File: src/rtl/sqrt_job_sequencer_pkg.sv
`default_nettype none
// ============================================================================
// sqrt_job_sequencer_pkg : shared FSM state type and widths for the sequencer
// Rev 1.0
// ============================================================================
package sqrt_job_sequencer_pkg;

  localparam int LAUNCH_CYCLES    = 2;
  localparam int STOP_MASK_CYCLES = 1;
  localparam int SQRT_RESULT_W    = 24;
  localparam int RADICAND_W       = 32;

  typedef enum logic [1:0] {
    ST_IDLE   = 2'd0,
    ST_LAUNCH = 2'd1,
    ST_WAIT   = 2'd2,
    ST_HOLD   = 2'd3
  } state_e;

  function automatic logic [7:0] sat_inc8(input logic [7:0] v);
    return (v == 8'hFF) ? v : v + 8'd1;
  endfunction

endpackage
`default_nettype wire

File: src/rtl/sqrt_in_fifo.sv
`default_nettype none
// ============================================================================
// sqrt_in_fifo : power-of-two job FIFO, extra pointer bit separates full/empty
// Rev 1.0
// ============================================================================
module sqrt_in_fifo
  import sqrt_job_sequencer_pkg::*;
#(
  parameter int WIDTH = RADICAND_W,
  parameter int DEPTH = 4
) (
  input  logic             clk,
  input  logic             rst,
  input  logic             push_i,
  input  logic             pop_i,
  input  logic [WIDTH-1:0] wdata_i,
  output logic [WIDTH-1:0] rdata_o,
  output logic             full_o,
  output logic             empty_o
);

  localparam int PTR_W = $clog2(DEPTH);

  logic [WIDTH-1:0] mem_q [DEPTH];
  logic [PTR_W:0]   wr_ptr_q;
  logic [PTR_W:0]   rd_ptr_q;
  logic             w_do_push;
  logic             w_do_pop;

  assign empty_o = (wr_ptr_q == rd_ptr_q);
  assign full_o  = (wr_ptr_q[PTR_W] != rd_ptr_q[PTR_W]) &&
                   (wr_ptr_q[PTR_W-1:0] == rd_ptr_q[PTR_W-1:0]);

  // A pop frees the slot in the same cycle, so a full FIFO may still take a push.
  assign w_do_pop  = pop_i & ~empty_o;
  assign w_do_push = push_i & (~full_o | w_do_pop);

  always_ff @(posedge clk or posedge rst) begin
    if (rst) begin
      wr_ptr_q <= '0;
      rd_ptr_q <= '0;
    end else begin
      if (w_do_push) wr_ptr_q <= wr_ptr_q + {{PTR_W{1'b0}}, 1'b1};
      if (w_do_pop)  rd_ptr_q <= rd_ptr_q + {{PTR_W{1'b0}}, 1'b1};
    end
  end

  always_ff @(posedge clk) begin
    if (w_do_push) mem_q[wr_ptr_q[PTR_W-1:0]] <= wdata_i;
  end

  assign rdata_o = mem_q[rd_ptr_q[PTR_W-1:0]];

endmodule
`default_nettype wire

File: src/rtl/sqrt_job_sequencer.sv
`default_nettype none
// ============================================================================
// sqrt_job_sequencer : queues radicands, drives a sqrt unit, retries timeouts
// Rev 1.0
// ============================================================================
module sqrt_job_sequencer
  import sqrt_job_sequencer_pkg::*;
#(
  parameter int FIFO_DEPTH = 4,
  parameter int TIMEOUT    = 32,
  parameter int MAX_RETRY  = 1
) (
  input  logic                     clk,
  input  logic                     rst,
  input  logic                     in_valid_i,
  output logic                     in_ready_o,
  input  logic [RADICAND_W-1:0]    in_data_i,
  output logic                     sq_start_o,
  output logic [RADICAND_W-1:0]    sq_num_o,
  input  logic [SQRT_RESULT_W-1:0] sq_result_i,
  input  logic                     sq_stop_i,
  output logic                     out_valid_o,
  input  logic                     out_ready_i,
  output logic [SQRT_RESULT_W-1:0] out_data_o,
  output logic                     out_err_o,
  output logic                     busy_o,
  output logic [7:0]               err_count_o
);

  localparam int CNT_W   = $clog2(TIMEOUT + LAUNCH_CYCLES);
  localparam int RETRY_W = (MAX_RETRY > 0) ? $clog2(MAX_RETRY + 1) : 1;

  localparam logic [CNT_W-1:0]   LAUNCH_LAST = CNT_W'(LAUNCH_CYCLES - 1);
  localparam logic [CNT_W-1:0]   WAIT_LAST   = CNT_W'(TIMEOUT - 1);
  localparam logic [CNT_W-1:0]   MASK_END    = CNT_W'(STOP_MASK_CYCLES);
  localparam logic [RETRY_W-1:0] RETRY_MAX   = RETRY_W'(MAX_RETRY);

  state_e                   state_q,  state_d;
  logic [CNT_W-1:0]         cnt_q,    cnt_d;
  logic [RETRY_W-1:0]       retry_q,  retry_d;
  logic [RADICAND_W-1:0]    job_q,    job_d;
  logic [SQRT_RESULT_W-1:0] data_q,   data_d;
  logic                     err_q,    err_d;
  logic [7:0]               errcnt_q, errcnt_d;

  logic                     w_fifo_push;
  logic                     w_fifo_pop;
  logic                     w_fifo_full;
  logic                     w_fifo_empty;
  logic [RADICAND_W-1:0]    w_fifo_rdata;

  assign in_ready_o  = ~w_fifo_full | w_fifo_pop;
  assign w_fifo_push = in_valid_i & in_ready_o;

  sqrt_in_fifo #(
    .WIDTH (RADICAND_W),
    .DEPTH (FIFO_DEPTH)
  ) u_in_fifo (
    .clk     (clk),
    .rst     (rst),
    .push_i  (w_fifo_push),
    .pop_i   (w_fifo_pop),
    .wdata_i (in_data_i),
    .rdata_o (w_fifo_rdata),
    .full_o  (w_fifo_full),
    .empty_o (w_fifo_empty)
  );

  always_ff @(posedge clk or posedge rst) begin
    if (rst) begin
      state_q  <= ST_IDLE;
      cnt_q    <= '0;
      retry_q  <= '0;
      job_q    <= '0;
      data_q   <= '0;
      err_q    <= 1'b0;
      errcnt_q <= '0;
    end else begin
      state_q  <= state_d;
      cnt_q    <= cnt_d;
      retry_q  <= retry_d;
      job_q    <= job_d;
      data_q   <= data_d;
      err_q    <= err_d;
      errcnt_q <= errcnt_d;
    end
  end

  always_comb begin
    state_d    = state_q;
    cnt_d      = cnt_q;
    retry_d    = retry_q;
    job_d      = job_q;
    data_d     = data_q;
    err_d      = err_q;
    errcnt_d   = errcnt_q;
    w_fifo_pop = 1'b0;

    unique case (state_q)
      ST_IDLE: begin
        if (!w_fifo_empty) begin
          w_fifo_pop = 1'b1;
          job_d      = w_fifo_rdata;
          retry_d    = '0;
          cnt_d      = '0;
          state_d    = ST_LAUNCH;
        end
      end

      ST_LAUNCH: begin
        if (cnt_q == LAUNCH_LAST) begin
          cnt_d   = '0;
          state_d = ST_WAIT;
        end else begin
          cnt_d = cnt_q + CNT_W'(1);
        end
      end

      ST_WAIT: begin
        // The first WAIT cycle may still see Stop left over from the previous job.
        if (sq_stop_i && (cnt_q >= MASK_END)) begin
          data_d  = sq_result_i;
          err_d   = 1'b0;
          state_d = ST_HOLD;
        end else if (cnt_q == WAIT_LAST) begin
          errcnt_d = sat_inc8(errcnt_q);
          cnt_d    = '0;
          if (retry_q < RETRY_MAX) begin
            retry_d = retry_q + RETRY_W'(1);
            state_d = ST_LAUNCH;
          end else begin
            data_d  = '0;
            err_d   = 1'b1;
            state_d = ST_HOLD;
          end
        end else begin
          cnt_d = cnt_q + CNT_W'(1);
        end
      end

      ST_HOLD: begin
        if (out_ready_i) state_d = ST_IDLE;
      end

      default: state_d = ST_IDLE;
    endcase
  end

  assign sq_start_o  = (state_q == ST_LAUNCH);
  assign sq_num_o    = job_q;
  assign out_valid_o = (state_q == ST_HOLD);
  assign out_data_o  = data_q;
  assign out_err_o   = err_q;
  assign busy_o      = (state_q != ST_IDLE) | ~w_fifo_empty;
  assign err_count_o = errcnt_q;

endmodule
`default_nettype wire

File: config.mk
export PLATFORM = ihp-sg13g2
export DESIGN_NAME = sqrt_job_sequencer
export DESIGN_NICKNAME = d
export VERILOG_FILES = /design/src/rtl/sqrt_job_sequencer_pkg.sv /design/src/rtl/sqrt_in_fifo.sv /design/src/rtl/sqrt_job_sequencer.sv
export SDC_FILE = /design/constraint.sdc
export NUM_CORES = 1
export LEC_CHECK = 0
export BUFFER_PORTS_ARGS = -buffer_cell sg13g2_buf_2
export CORE_ASPECT_RATIO = 1.1
export CORE_MARGIN = 17
export CORE_UTILIZATION = 40
export CTS_CLUSTER_DIAMETER = 30
export DETAILED_ROUTE_END_ITERATION = 12
export GPL_TIMING_DRIVEN = 0
export PLACE_DENSITY_LB_ADDON = 0.25
export SLEW_MARGIN = 20
export SYNTH_ARGS = -nofsm -noshare
export SYNTH_HDL_FRONTEND = slang
export SYNTH_SLANG_ARGS = --single-unit
File: constraint.sdc
create_clock -name clk -period 1.9 [get_ports clk]
set_clock_uncertainty 0.15 [all_clocks]
set_input_delay 0.19 -clock clk [delete_from_list [all_inputs] [get_ports clk]]
set_output_delay 0.19 -clock clk [all_outputs]
set_load 0.01 [all_outputs]
**Word-level counts from Yosys, hierarchy flattened**

Memories as Yosys holds them, arrays and structs flattened. A register that Yosys moved wholly into a read port is not among the register bits.
Cells that the tools add are included.

- Add/sub/neg operators: 5
- Magnitude comparators: 2
- Equal/unequal tests: 17
- Multiplexer cells: 27
- Bitwise operators: 10
- Reductions and logical operators: 13

Operators by type and width:

| kind | number |
|---|---|
| $mux 24 | 3 |
| $mux 6 | 4 |
| $pmux 6 s3 | 1 |
| $mux 2 | 6 |
| $mux 1 | 11 |
| $ne 2x2->1 const B | 5 |
| $add 8x1->8 const B | 1 |
| $eq 8x8->1 const B | 1 |
| $pmux 2 s4 | 1 |
| $reduce_and 4->1 | 2 |
| $add 3x1->3 const B | 2 |
| $add 6x1->6 const B | 1 |
| $eq 6x1->1 const B | 1 |
| $eq 6x5->1 const B | 1 |
| $ge 6x1->1 const B | 1 |
| $reduce_and 3->1 | 2 |
| $reduce_bool 2->1 | 3 |
| $reduce_and 5->1 | 1 |
| $eq 2x2->1 const B | 2 |
| $ne 2x1->1 const B | 2 |
| $not 1->1 | 4 |
| $and 1x1->1 | 3 |
| $eq 3x3->1 | 1 |
| $ne 3x3->1 const B | 1 |
| 11 further kinds | 14 |

- Register bits: 48
- Bits in writable memories: 128
- Word-level logic and storage cells: 83
- Memories: 1

Memory list:

| name | words | bits a word | rd ports | clocked after Yosys merged registers in | write ports | line | source |
|---|---|---|---|---|---|---|---|
| u_in_fifo.mem_q | 4 | 32 | 1 | 1 | 1 | sqrt_in_fifo.sv:24 | `logic [WIDTH-1:0] mem_q [DEPTH];` |

**Longest topological paths before layout**

Gate-level depths: netlist of run 1.

- Depth after elaboration: 8
- Mapped depth: 8
- Depth with buffers taken out: 4

**Cells and area by module**

Synthesis of run 1 repeated with hierarchy kept, for this count alone.

- Cells, all modules: 641
- Area, all modules: 16999.0 um^2

By module, submodules not included:

| module | instances | cells an instance | area each (um^2) | seq. area each (um^2) |
|---|---|---|---|---|
| sqrt_in_fifo | 1 | 346 | 10870.1 | 6564.5 |
| sqrt_job_sequencer | 1 | 295 | 6128.9 | 3625.2 |

**Worst setup path after synthesis of run 1**

OpenSTA, ideal clock, no wires.

- Path type: reg2reg
- Start: register state_q[0]
- End: memory u_in_fifo.mem_q[2][10] (netlist bit)
- Data arrival time: 1107 ps
- Data required time: 1628 ps
- Slack: 522 ps
- Cell stages (with the launch flop): 8
- Clock period less this slack: 1378 ps
- Cell sequence: dfrbpq_1 > buf_16 > nor2_2 > buf_8 > nor4_2 > nor4_2 > buf_8 > mux2_1

- Longest elaborated chain between the ends: 7
- Elaborated cells on any way between the ends: 9
- Classes of those cells: mux (3); bitwise (5); reduce/logical (1)

RTL lines:

| element | line | source |
|---|---|---|
| start, declared | sqrt_job_sequencer.sv:38 | `state_e state_q, state_d;` |
| start signal, assigned | sqrt_job_sequencer.sv:79 | `state_q <= state_d;` |
| $logic_not 2->1 * | sqrt_job_sequencer.sv:99 | `unique case (state_q)` |
| $mux 1 * | sqrt_job_sequencer.sv:99 |  |
| $or 1x1->1 or $and 1x1->1 (tied branches) | sqrt_job_sequencer.sv:52, sqrt_in_fifo.sv:35 |  |
| $and 1x1->1 or $or 1x1->1 (tied branches) | sqrt_job_sequencer.sv:53, sqrt_in_fifo.sv:36 |  |
| $and 1x1->1 * | sqrt_in_fifo.sv:36 | `assign w_do_push = push_i & (~full_o \| w_do_pop);` |
| $mux 1 * | sqrt_in_fifo.sv:49 | `if (w_do_push) mem_q[wr_ptr_q[PTR_W-1:0]] <= wdata_i;` |
| $mux 1 (not written as such) * | sqrt_in_fifo.sv:49 |  |
| end, declared | sqrt_in_fifo.sv:24 |  |

Mark *: on every way between the ends. The rest lies on a longest branch, timed or not.

**Final worst setup path of run 1**

- Start: register state_q[0]
- End: memory u_in_fifo.mem_q[3][21] (netlist bit)

Same word-level chain as after synthesis.

==> flow_metrics.env, run 1 <==
export IMPL_peakVddDrop_uv=16000
export IMPL_grt_pass1_vias=7126
export IMPL_final_area_sq_mm=0.0247
export IMPL_final_cell_mix="208 x dfrbpq_1, 167 x mux2_1, 158 x buf_2, 128 x tiehi, 81 x buf_16"
export IMPL_port_buffers=129
export IMPL_crit_path_top_delay_cell="dfrbpq_1"
export IMPL_cts_root_buf="buf_8"
export IMPL_detail_route_iter0_violations=247
export IMPL_rsz0062_at_grt="no"
export IMPL_status="complete, but fails checks"
export IMPL_hold_viol=0
export IMPL_min_period_over_period=0.952
export IMPL_die_w_um=232
export IMPL_regArea_sq_mm=0.0102
export IMPL_crit_type="flop to flop"
export IMPL_failed_checks="max-fanout violations"
export IMPL_cts_tree="done"
export IMPL_wl_per_cell_um=29.5
export IMPL_postPlaceCellArea_sq_mm=0.0197
export IMPL_maxSlewViolCount=0
export IMPL_fin_tns_setup_ps=0
export IMPL_relSlewSlack=0.874
export IMPL_crit_fanout=8
export IMPL_grt_max_degree=17
export IMPL_nFillCells=2062
export IMPL_clock_sinks=208
export IMPL_drv_cap=0
export IMPL_min_period_ps=1810
export IMPL_clock_latency_ps=380
export IMPL_routed_via_density=5.56
export IMPL_routed_wl_um=33600
export IMPL_well_tap_count=0
export IMPL_power_density_mw_per_mm2=947
export IMPL_die_h_um=251
export IMPL_yosysSeqAreaShare=0.593
export IMPL_grt_usage=0.0774
export IMPL_area_growth_syn_to_layout_pct=43.9
export IMPL_cp_buffers_inverters=7
export IMPL_drt_pass1_iter_count=4
export IMPL_grt_pass1_wl_um=51700
export IMPL_ios=130
export IMPL_htreeDepth=4
export IMPL_ant_nets=0
export IMPL_dp_hpwl_um=23600
export IMPL_die_area_sq_mm=0.0582
export IMPL_max_stage_delay_ps=200
export IMPL_place_gp_congestion=0.519
export IMPL_critPathMostFrequentCell="buf_2"
export IMPL_cts_buffers=78
export IMPL_crit_chain="buf_16, buf_2, nor2_2, buf_8, buf_2, nor3_1, nor3_1, buf_2, buf_2, buf_2, mux2_1"
export IMPL_diodes=0
export IMPL_tightestPinTransition_ps=315
export IMPL_fin_util=0.582
export IMPL_synth_cell_types=35
export IMPL_core_area_sq_mm=0.0425
export IMPL_required_ps=2010
export IMPL_antenna_found_initial=0
export IMPL_multiInputGateArea_sq_mm=0.00621
export IMPL_mostFrequentLayoutCell="dfrbpq_1"
export IMPL_syn_inst=645
export IMPL_worstSetupStartpointType="flop"
export IMPL_drv_fanout=1
export IMPL_hp_class="primary input to flop"
export IMPL_arrival_ps=1920
export IMPL_ys_ff_latch=208
export IMPL_final_setup_viol_count=0
export IMPL_num_vias=6335
export IMPL_cts_buffer_depth=3
export IMPL_avgSynthCellArea_sq_um=26.6
export IMPL_drc=0
export IMPL_synthesis_area_sq_mm=0.0172
export IMPL_layout_nets=1164
export IMPL_grt_remaining_overflow=0
export IMPL_yosysWarnings=1
export IMPL_crit_family="buffers and inverters"
export IMPL_drive_gt1_frac=0.257
export IMPL_start_util=0.404
export IMPL_endpoint_kind="flop"
export IMPL_max_freq_mhz=553
export IMPL_p_leak_uw=1.36
export IMPL_path_clk_slew_ps=20
export IMPL_rows=57
-- through the flow --
stage          worst slack [ps]  hold slack [ps]  cells  total power [uW]
6_report                   91.7             53.4   1139             23400
5_1_grt                    1.94             46.5   1139             24400
4_1_cts                    3.94             15.4   1137             23600
3_5_place_dp               -516              137    958             14900
3_3_place_gp                109              131    901             14600
2_1_floorplan               522              132    772             13200
-- power by group --
part,internal (uW),switching (uW)
Clock,6340,2100
Sequential,8820,691
Combinational,3350,2110
-- worst min-delay path: cells and delay by family --
kind,cells,cell delay (ps)
buffers and inverters,2,120
AO/OA/AOI/OAI,1,80
AND/OR/NAND/NOR,2,170
-- final cells by class --
type,instances,area share
Tie cell,128,0.0376
Clock buffer,85,0.152
Timing Repair Buffer,251,0.108
Clock inverter,31,0.00800
Multi-Input combinational cell,373,0.251
Buffer,51,0.0286
Inverter,12,0.00272
Sequential cell,208,0.412
-- cells in the mapped netlist --
master	number	area, sq um
inv_1	12	65.3
buf_16	1	45.4
a22oi_1	3	32.5
mux4_1	32	1220
nand3b_1	2	25.4
buf_2	11	99.8
or4_1	1	14.5
nand4_1	6	65.3
a21o_1	25	318
and3_1	26	330
nor2_1	7	50.8
or2_1	2	18.1
nand2_1	8	58.1
a21oi_1	6	54.4
xnor2_1	5	72.6
nor4_1	9	98.0
dfrbpq_1	208	10200
buf_8	14	330
nor2_2	1	10.9
o21ai_1	13	118
buf_1	18	131
and4_1	3	43.5
or3_1	1	12.7
nand2b_1	12	109
a221oi_1	4	58.1
nor3_1	7	63.5
xor2_1	6	87.1
nor4_2	5	109
mux2_1	167	3030
nor2b_1	7	63.5
and2_1	4	36.3
nand3_1	9	81.6
buf_4	7	102
nor3_2	2	32.7
tiehi	1	7.26
-- state kept, by name (all words and copies together), names as in the netlist, 2 cells and up --
| register | count |
|---|---|
| u_in_fifo.mem_q | 128 |
| sq_num_o | 32 |
| out_data_o | 24 |
| err_count_o | 8 |
| cnt_q | 6 |
| u_in_fifo.rd_ptr_q | 3 |
| u_in_fifo.wr_ptr_q | 3 |
| state_q | 2 |
-- final timing paths --
| path | startpoint | to | slack (ps) | cells after the start |
|---|---|---|---|---|
| setup reg to reg | state_q[0]$_DFFE_PP0P_ | u_in_fifo.mem_q[3][21]$_DFFE_PP_ | 90 | 11 |
| hold / removal | sq_stop_i | cnt_q[4]$_DFFE_PP0P_ | 50 | 5 |
| setup / recovery | state_q[0]$_DFFE_PP0P_ | u_in_fifo.mem_q[3][21]$_DFFE_PP_ | 90 | 11 |
| min in group asynchronous | rst | sq_num_o[20]$_DFFE_PP0P_ | 90 | 3 |
| hold reg to reg | err_count_o[5]$_DFFE_PP0P_ | err_count_o[5]$_DFFE_PP0P_ | 140 | 1 |
| max in group asynchronous | rst | out_data_o[18]$_DFFE_PP0P_ | 690 | 6 |
-- layer usage --
layer   track usage  routed length (um)  vias to the layer above
Metal2        0.187               17600                     2896
Metal3        0.129               15600                       43
Metal4            0                 355                        0
Metal1            -                   -                     3396
Metal5            0                   0                        -
-- cell families (layout without fill, tap and decap cells) --
logic type / after synthesis / after routing / share of synthesized area
flip-flops: 208 / 208 / 0.593
XOR/XNOR: 11 / 11 / 0.00929
multiplexers: 199 / 199 / 0.247
other: 1 / 128 / 0.000422
AND/OR/NAND/NOR: 112 / 112 / 0.0712
AO/OA/AOI/OAI: 51 / 51 / 0.0338
buffers and inverters: 63 / 430 / 0.0450
-- repair_timing --
action,4_1_cts,5_1_grt
endpoints found under the hold margin,156,0
endpoints found under the setup margin,118,90
pin swaps,3,1
gates resized for setup,14,10
setup buffers,5,2
hold buffers,58,0
Note: power is estimated with default switching activity, not from simulation.
==> inputs of run 2 (changes only) <==
--- a/config.mk
+++ b/config.mk
@@ -9,6 +9,7 @@
 export CORE_ASPECT_RATIO = 1.1
 export CORE_MARGIN = 17
 export CORE_UTILIZATION = 40
+export CTS_BUF_LIST = sg13g2_buf_4
 export CTS_CLUSTER_DIAMETER = 30
 export DETAILED_ROUTE_END_ITERATION = 12
 export GPL_TIMING_DRIVEN = 0
==> run 2 against run 1 <==
Effect of this change: the flow still finishes with violations (max-fanout violations); die area stayed put; routed wire length is 0.84% lower; register-to-register slack hardly changed; setup slack better by 7.8 ps; via count is 0.22% higher; combinational power hardly changed; sequential power hardly changed; count of clock-buffer cells in the layout is 4 lower; non-clock buffer count is 1 higher; highest routed layer is now Metal5.
==> flow_metrics.env, run 2 (synthesized netlist as in run 1, its figures left out) <==
export IMPL_cp_buffers_inverters=7
export IMPL_worst_slack_ps=99.5
export IMPL_p_clk_frac=0.163
export IMPL_drv_fanout=1
export IMPL_grt_pass1_wl_um=51500
export IMPL_final_setup_viol_count=0
export IMPL_hp_class="primary input to asynchronous set/reset pin"
export IMPL_dp_hpwl_um=23600
export IMPL_max_freq_mhz=555
export IMPL_port_buffers=129
export IMPL_diodes=0
export IMPL_p_comb_frac=0.306
export IMPL_status="complete, but fails checks"
export IMPL_min_period_over_period=0.948
export IMPL_routed_via_density=5.57
export IMPL_grt_pass1_vias=7121
export IMPL_fin_tns_setup_ps=0
export IMPL_crit_chain="buf_16, buf_2, nor2_2, buf_8, buf_2, nor3_1, nor3_1, buf_2, buf_2, buf_4, mux2_1"
export IMPL_fin_util=0.523
export IMPL_cts_buffers=78
export IMPL_hold_slack_ps=59.8
export IMPL_power_density_mw_per_mm2=805
export IMPL_relSlewSlack=0.862
export IMPL_largest_reg_flops=128
export IMPL_max_stage_delay_ps=200
export IMPL_drt_pass1_iter_count=4
export IMPL_arrival_ps=1930
export IMPL_ios=130
export IMPL_wl_per_cell_um=29.2
export IMPL_grt_max_degree=17
export IMPL_detail_route_iter0_violations=254
export IMPL_layout_nets=1165
export IMPL_critPathMostFrequentCell="buf_2"
export IMPL_highest_layer="Metal5"
export IMPL_worstSetupStartpointType="flop"
export IMPL_pre_cts_slack_ps=-516
export IMPL_clock_sinks=208
export IMPL_wl_metal2_um=17300
export IMPL_crit_fanout=8
export IMPL_drv_cap=0
export IMPL_peakVddDrop_uv=9710
export IMPL_seqPwrFrac=0.530
export IMPL_wl_metal3_um=15600
export IMPL_final_cell_mix="208 x dfrbpq_1, 167 x mux2_1, 155 x buf_2, 128 x tiehi, 94 x buf_4"
export IMPL_maxSlewViolCount=0
export IMPL_die_w_um=232
export IMPL_switchingPower_uw=4090
export IMPL_hold_viol=0
export IMPL_well_tap_count=0
export IMPL_crit_path_top_delay_cell="dfrbpq_1"
export IMPL_switching_share=0.228
export IMPL_crit_family="buffers and inverters"
export IMPL_reg2reg_slack_ps=100
export IMPL_stdcell_count=1140
export IMPL_wl_metal4_um=352
export IMPL_failed_checks="max-fanout violations"
export IMPL_rows=57
export IMPL_htreeDepth=4
export IMPL_num_vias=6349
export IMPL_area_growth_syn_to_layout_pct=29.3
export IMPL_cts_tree="done"
export IMPL_antenna_found_initial=0
export IMPL_core_area_sq_mm=0.0425
export IMPL_die_area_sq_mm=0.0582
export IMPL_drc=0
export IMPL_routed_wl_um=33300
export IMPL_die_h_um=251
export IMPL_clock_latency_ps=410
export IMPL_grt_usage=0.0768
export IMPL_start_util=0.404
export IMPL_p_int_uw=13800
export IMPL_crit_type="flop to flop"
export IMPL_place_gp_congestion=0.519
export IMPL_drive_gt1_frac=0.257
export IMPL_mostFrequentLayoutCell="dfrbpq_1"
export IMPL_tightestPinTransition_ps=346
export IMPL_dp_cells=958
export IMPL_cts_buffer_depth=3
export IMPL_p_leak_uw=1.43
export IMPL_required_ps=2030
export IMPL_cts_root_buf="buf_4"
export IMPL_endpoint_kind="flop"
export IMPL_min_period_ps=1800
export IMPL_grt_remaining_overflow=0
export IMPL_path_clk_slew_ps=40
export IMPL_ant_nets=0
[run 2: cell types whose count changed in the layout (fill, tap and decap cells not counted)]
| cell | before | now |
|---|---|---|
| buf_4 | 10 | 94 |
| buf_16 | 81 | 1 |
| buf_8 | 21 | 16 |
| inv_4 | 1 | 5 |
| buf_2 | 158 | 155 |
| dlygate4sd3_1 | 58 | 59 |
[run 2: final cells by class]
| class | instances | area, sq um |
|---|---|---|
| tie cells | 128 | 929 |
| clock inverters | 35 | 241 |
| flip-flops and latches | 208 | 10200 |
| clock buffers | 81 | 1180 |
| fillers | 2260 | 20300 |
| inverters | 12 | 67.1 |
| multi-input cells | 373 | 6210 |
| plain buffers | 51 | 708 |
| repair buffers | 252 | 2700 |
[run 2: power by group through the flow]
stage	clock [uW]	sequential [uW]	combinational (uW)
detailed placement	0	9570	5340
floorplan	0	9440	3810
global placement	0	9530	5120
finish	2920	9490	5480
global route	3200	9660	5950
CTS	2950	9510	5520
[run 2: repair_timing]
action,CTS,global route
gates resized for setup,15,12
endpoints found under the setup margin,120,108
hold buffers,59,0
pin swaps,3,1
setup buffers,5,2
endpoints found under the hold margin,158,0
[run 2: worst min-delay path, stage by stage]
cell	delay, ps
buf_2	60
inv_2	40
buf_1	170
[run 2: final timing paths]
path | depth (start not counted) | to | startpoint
max in group asynchronous | 6 | out_data_o[18]$_DFFE_PP0P_ | rst
worst max register to register | 11 | u_in_fifo.mem_q[3][28]$_DFFE_PP_ | state_q[0]$_DFFE_PP0P_
worst max-delay path | 11 | u_in_fifo.mem_q[3][28]$_DFFE_PP_ | state_q[0]$_DFFE_PP0P_
worst min register to register | 1 | err_count_o[5]$_DFFE_PP0P_ | err_count_o[5]$_DFFE_PP0P_
worst min-delay path | 3 | sq_num_o[20]$_DFFE_PP0P_ | rst
min in group clk | 1 | err_count_o[5]$_DFFE_PP0P_ | err_count_o[5]$_DFFE_PP0P_
[run 2: per-stage QoR]
stage	total power [uW]	cell area, sq um
finish	17900	22200
global route	18800	22200
CTS	18000	22200
detailed placement	14900	19700
global placement	14600	19300
floorplan	13200	18100
[run 2: routing by layer]
layer	global-route usage	vias up
Metal2	0.185	2883
Metal3	0.129	64
Metal1	-	3397
Metal4	0	5
Metal5	0	-
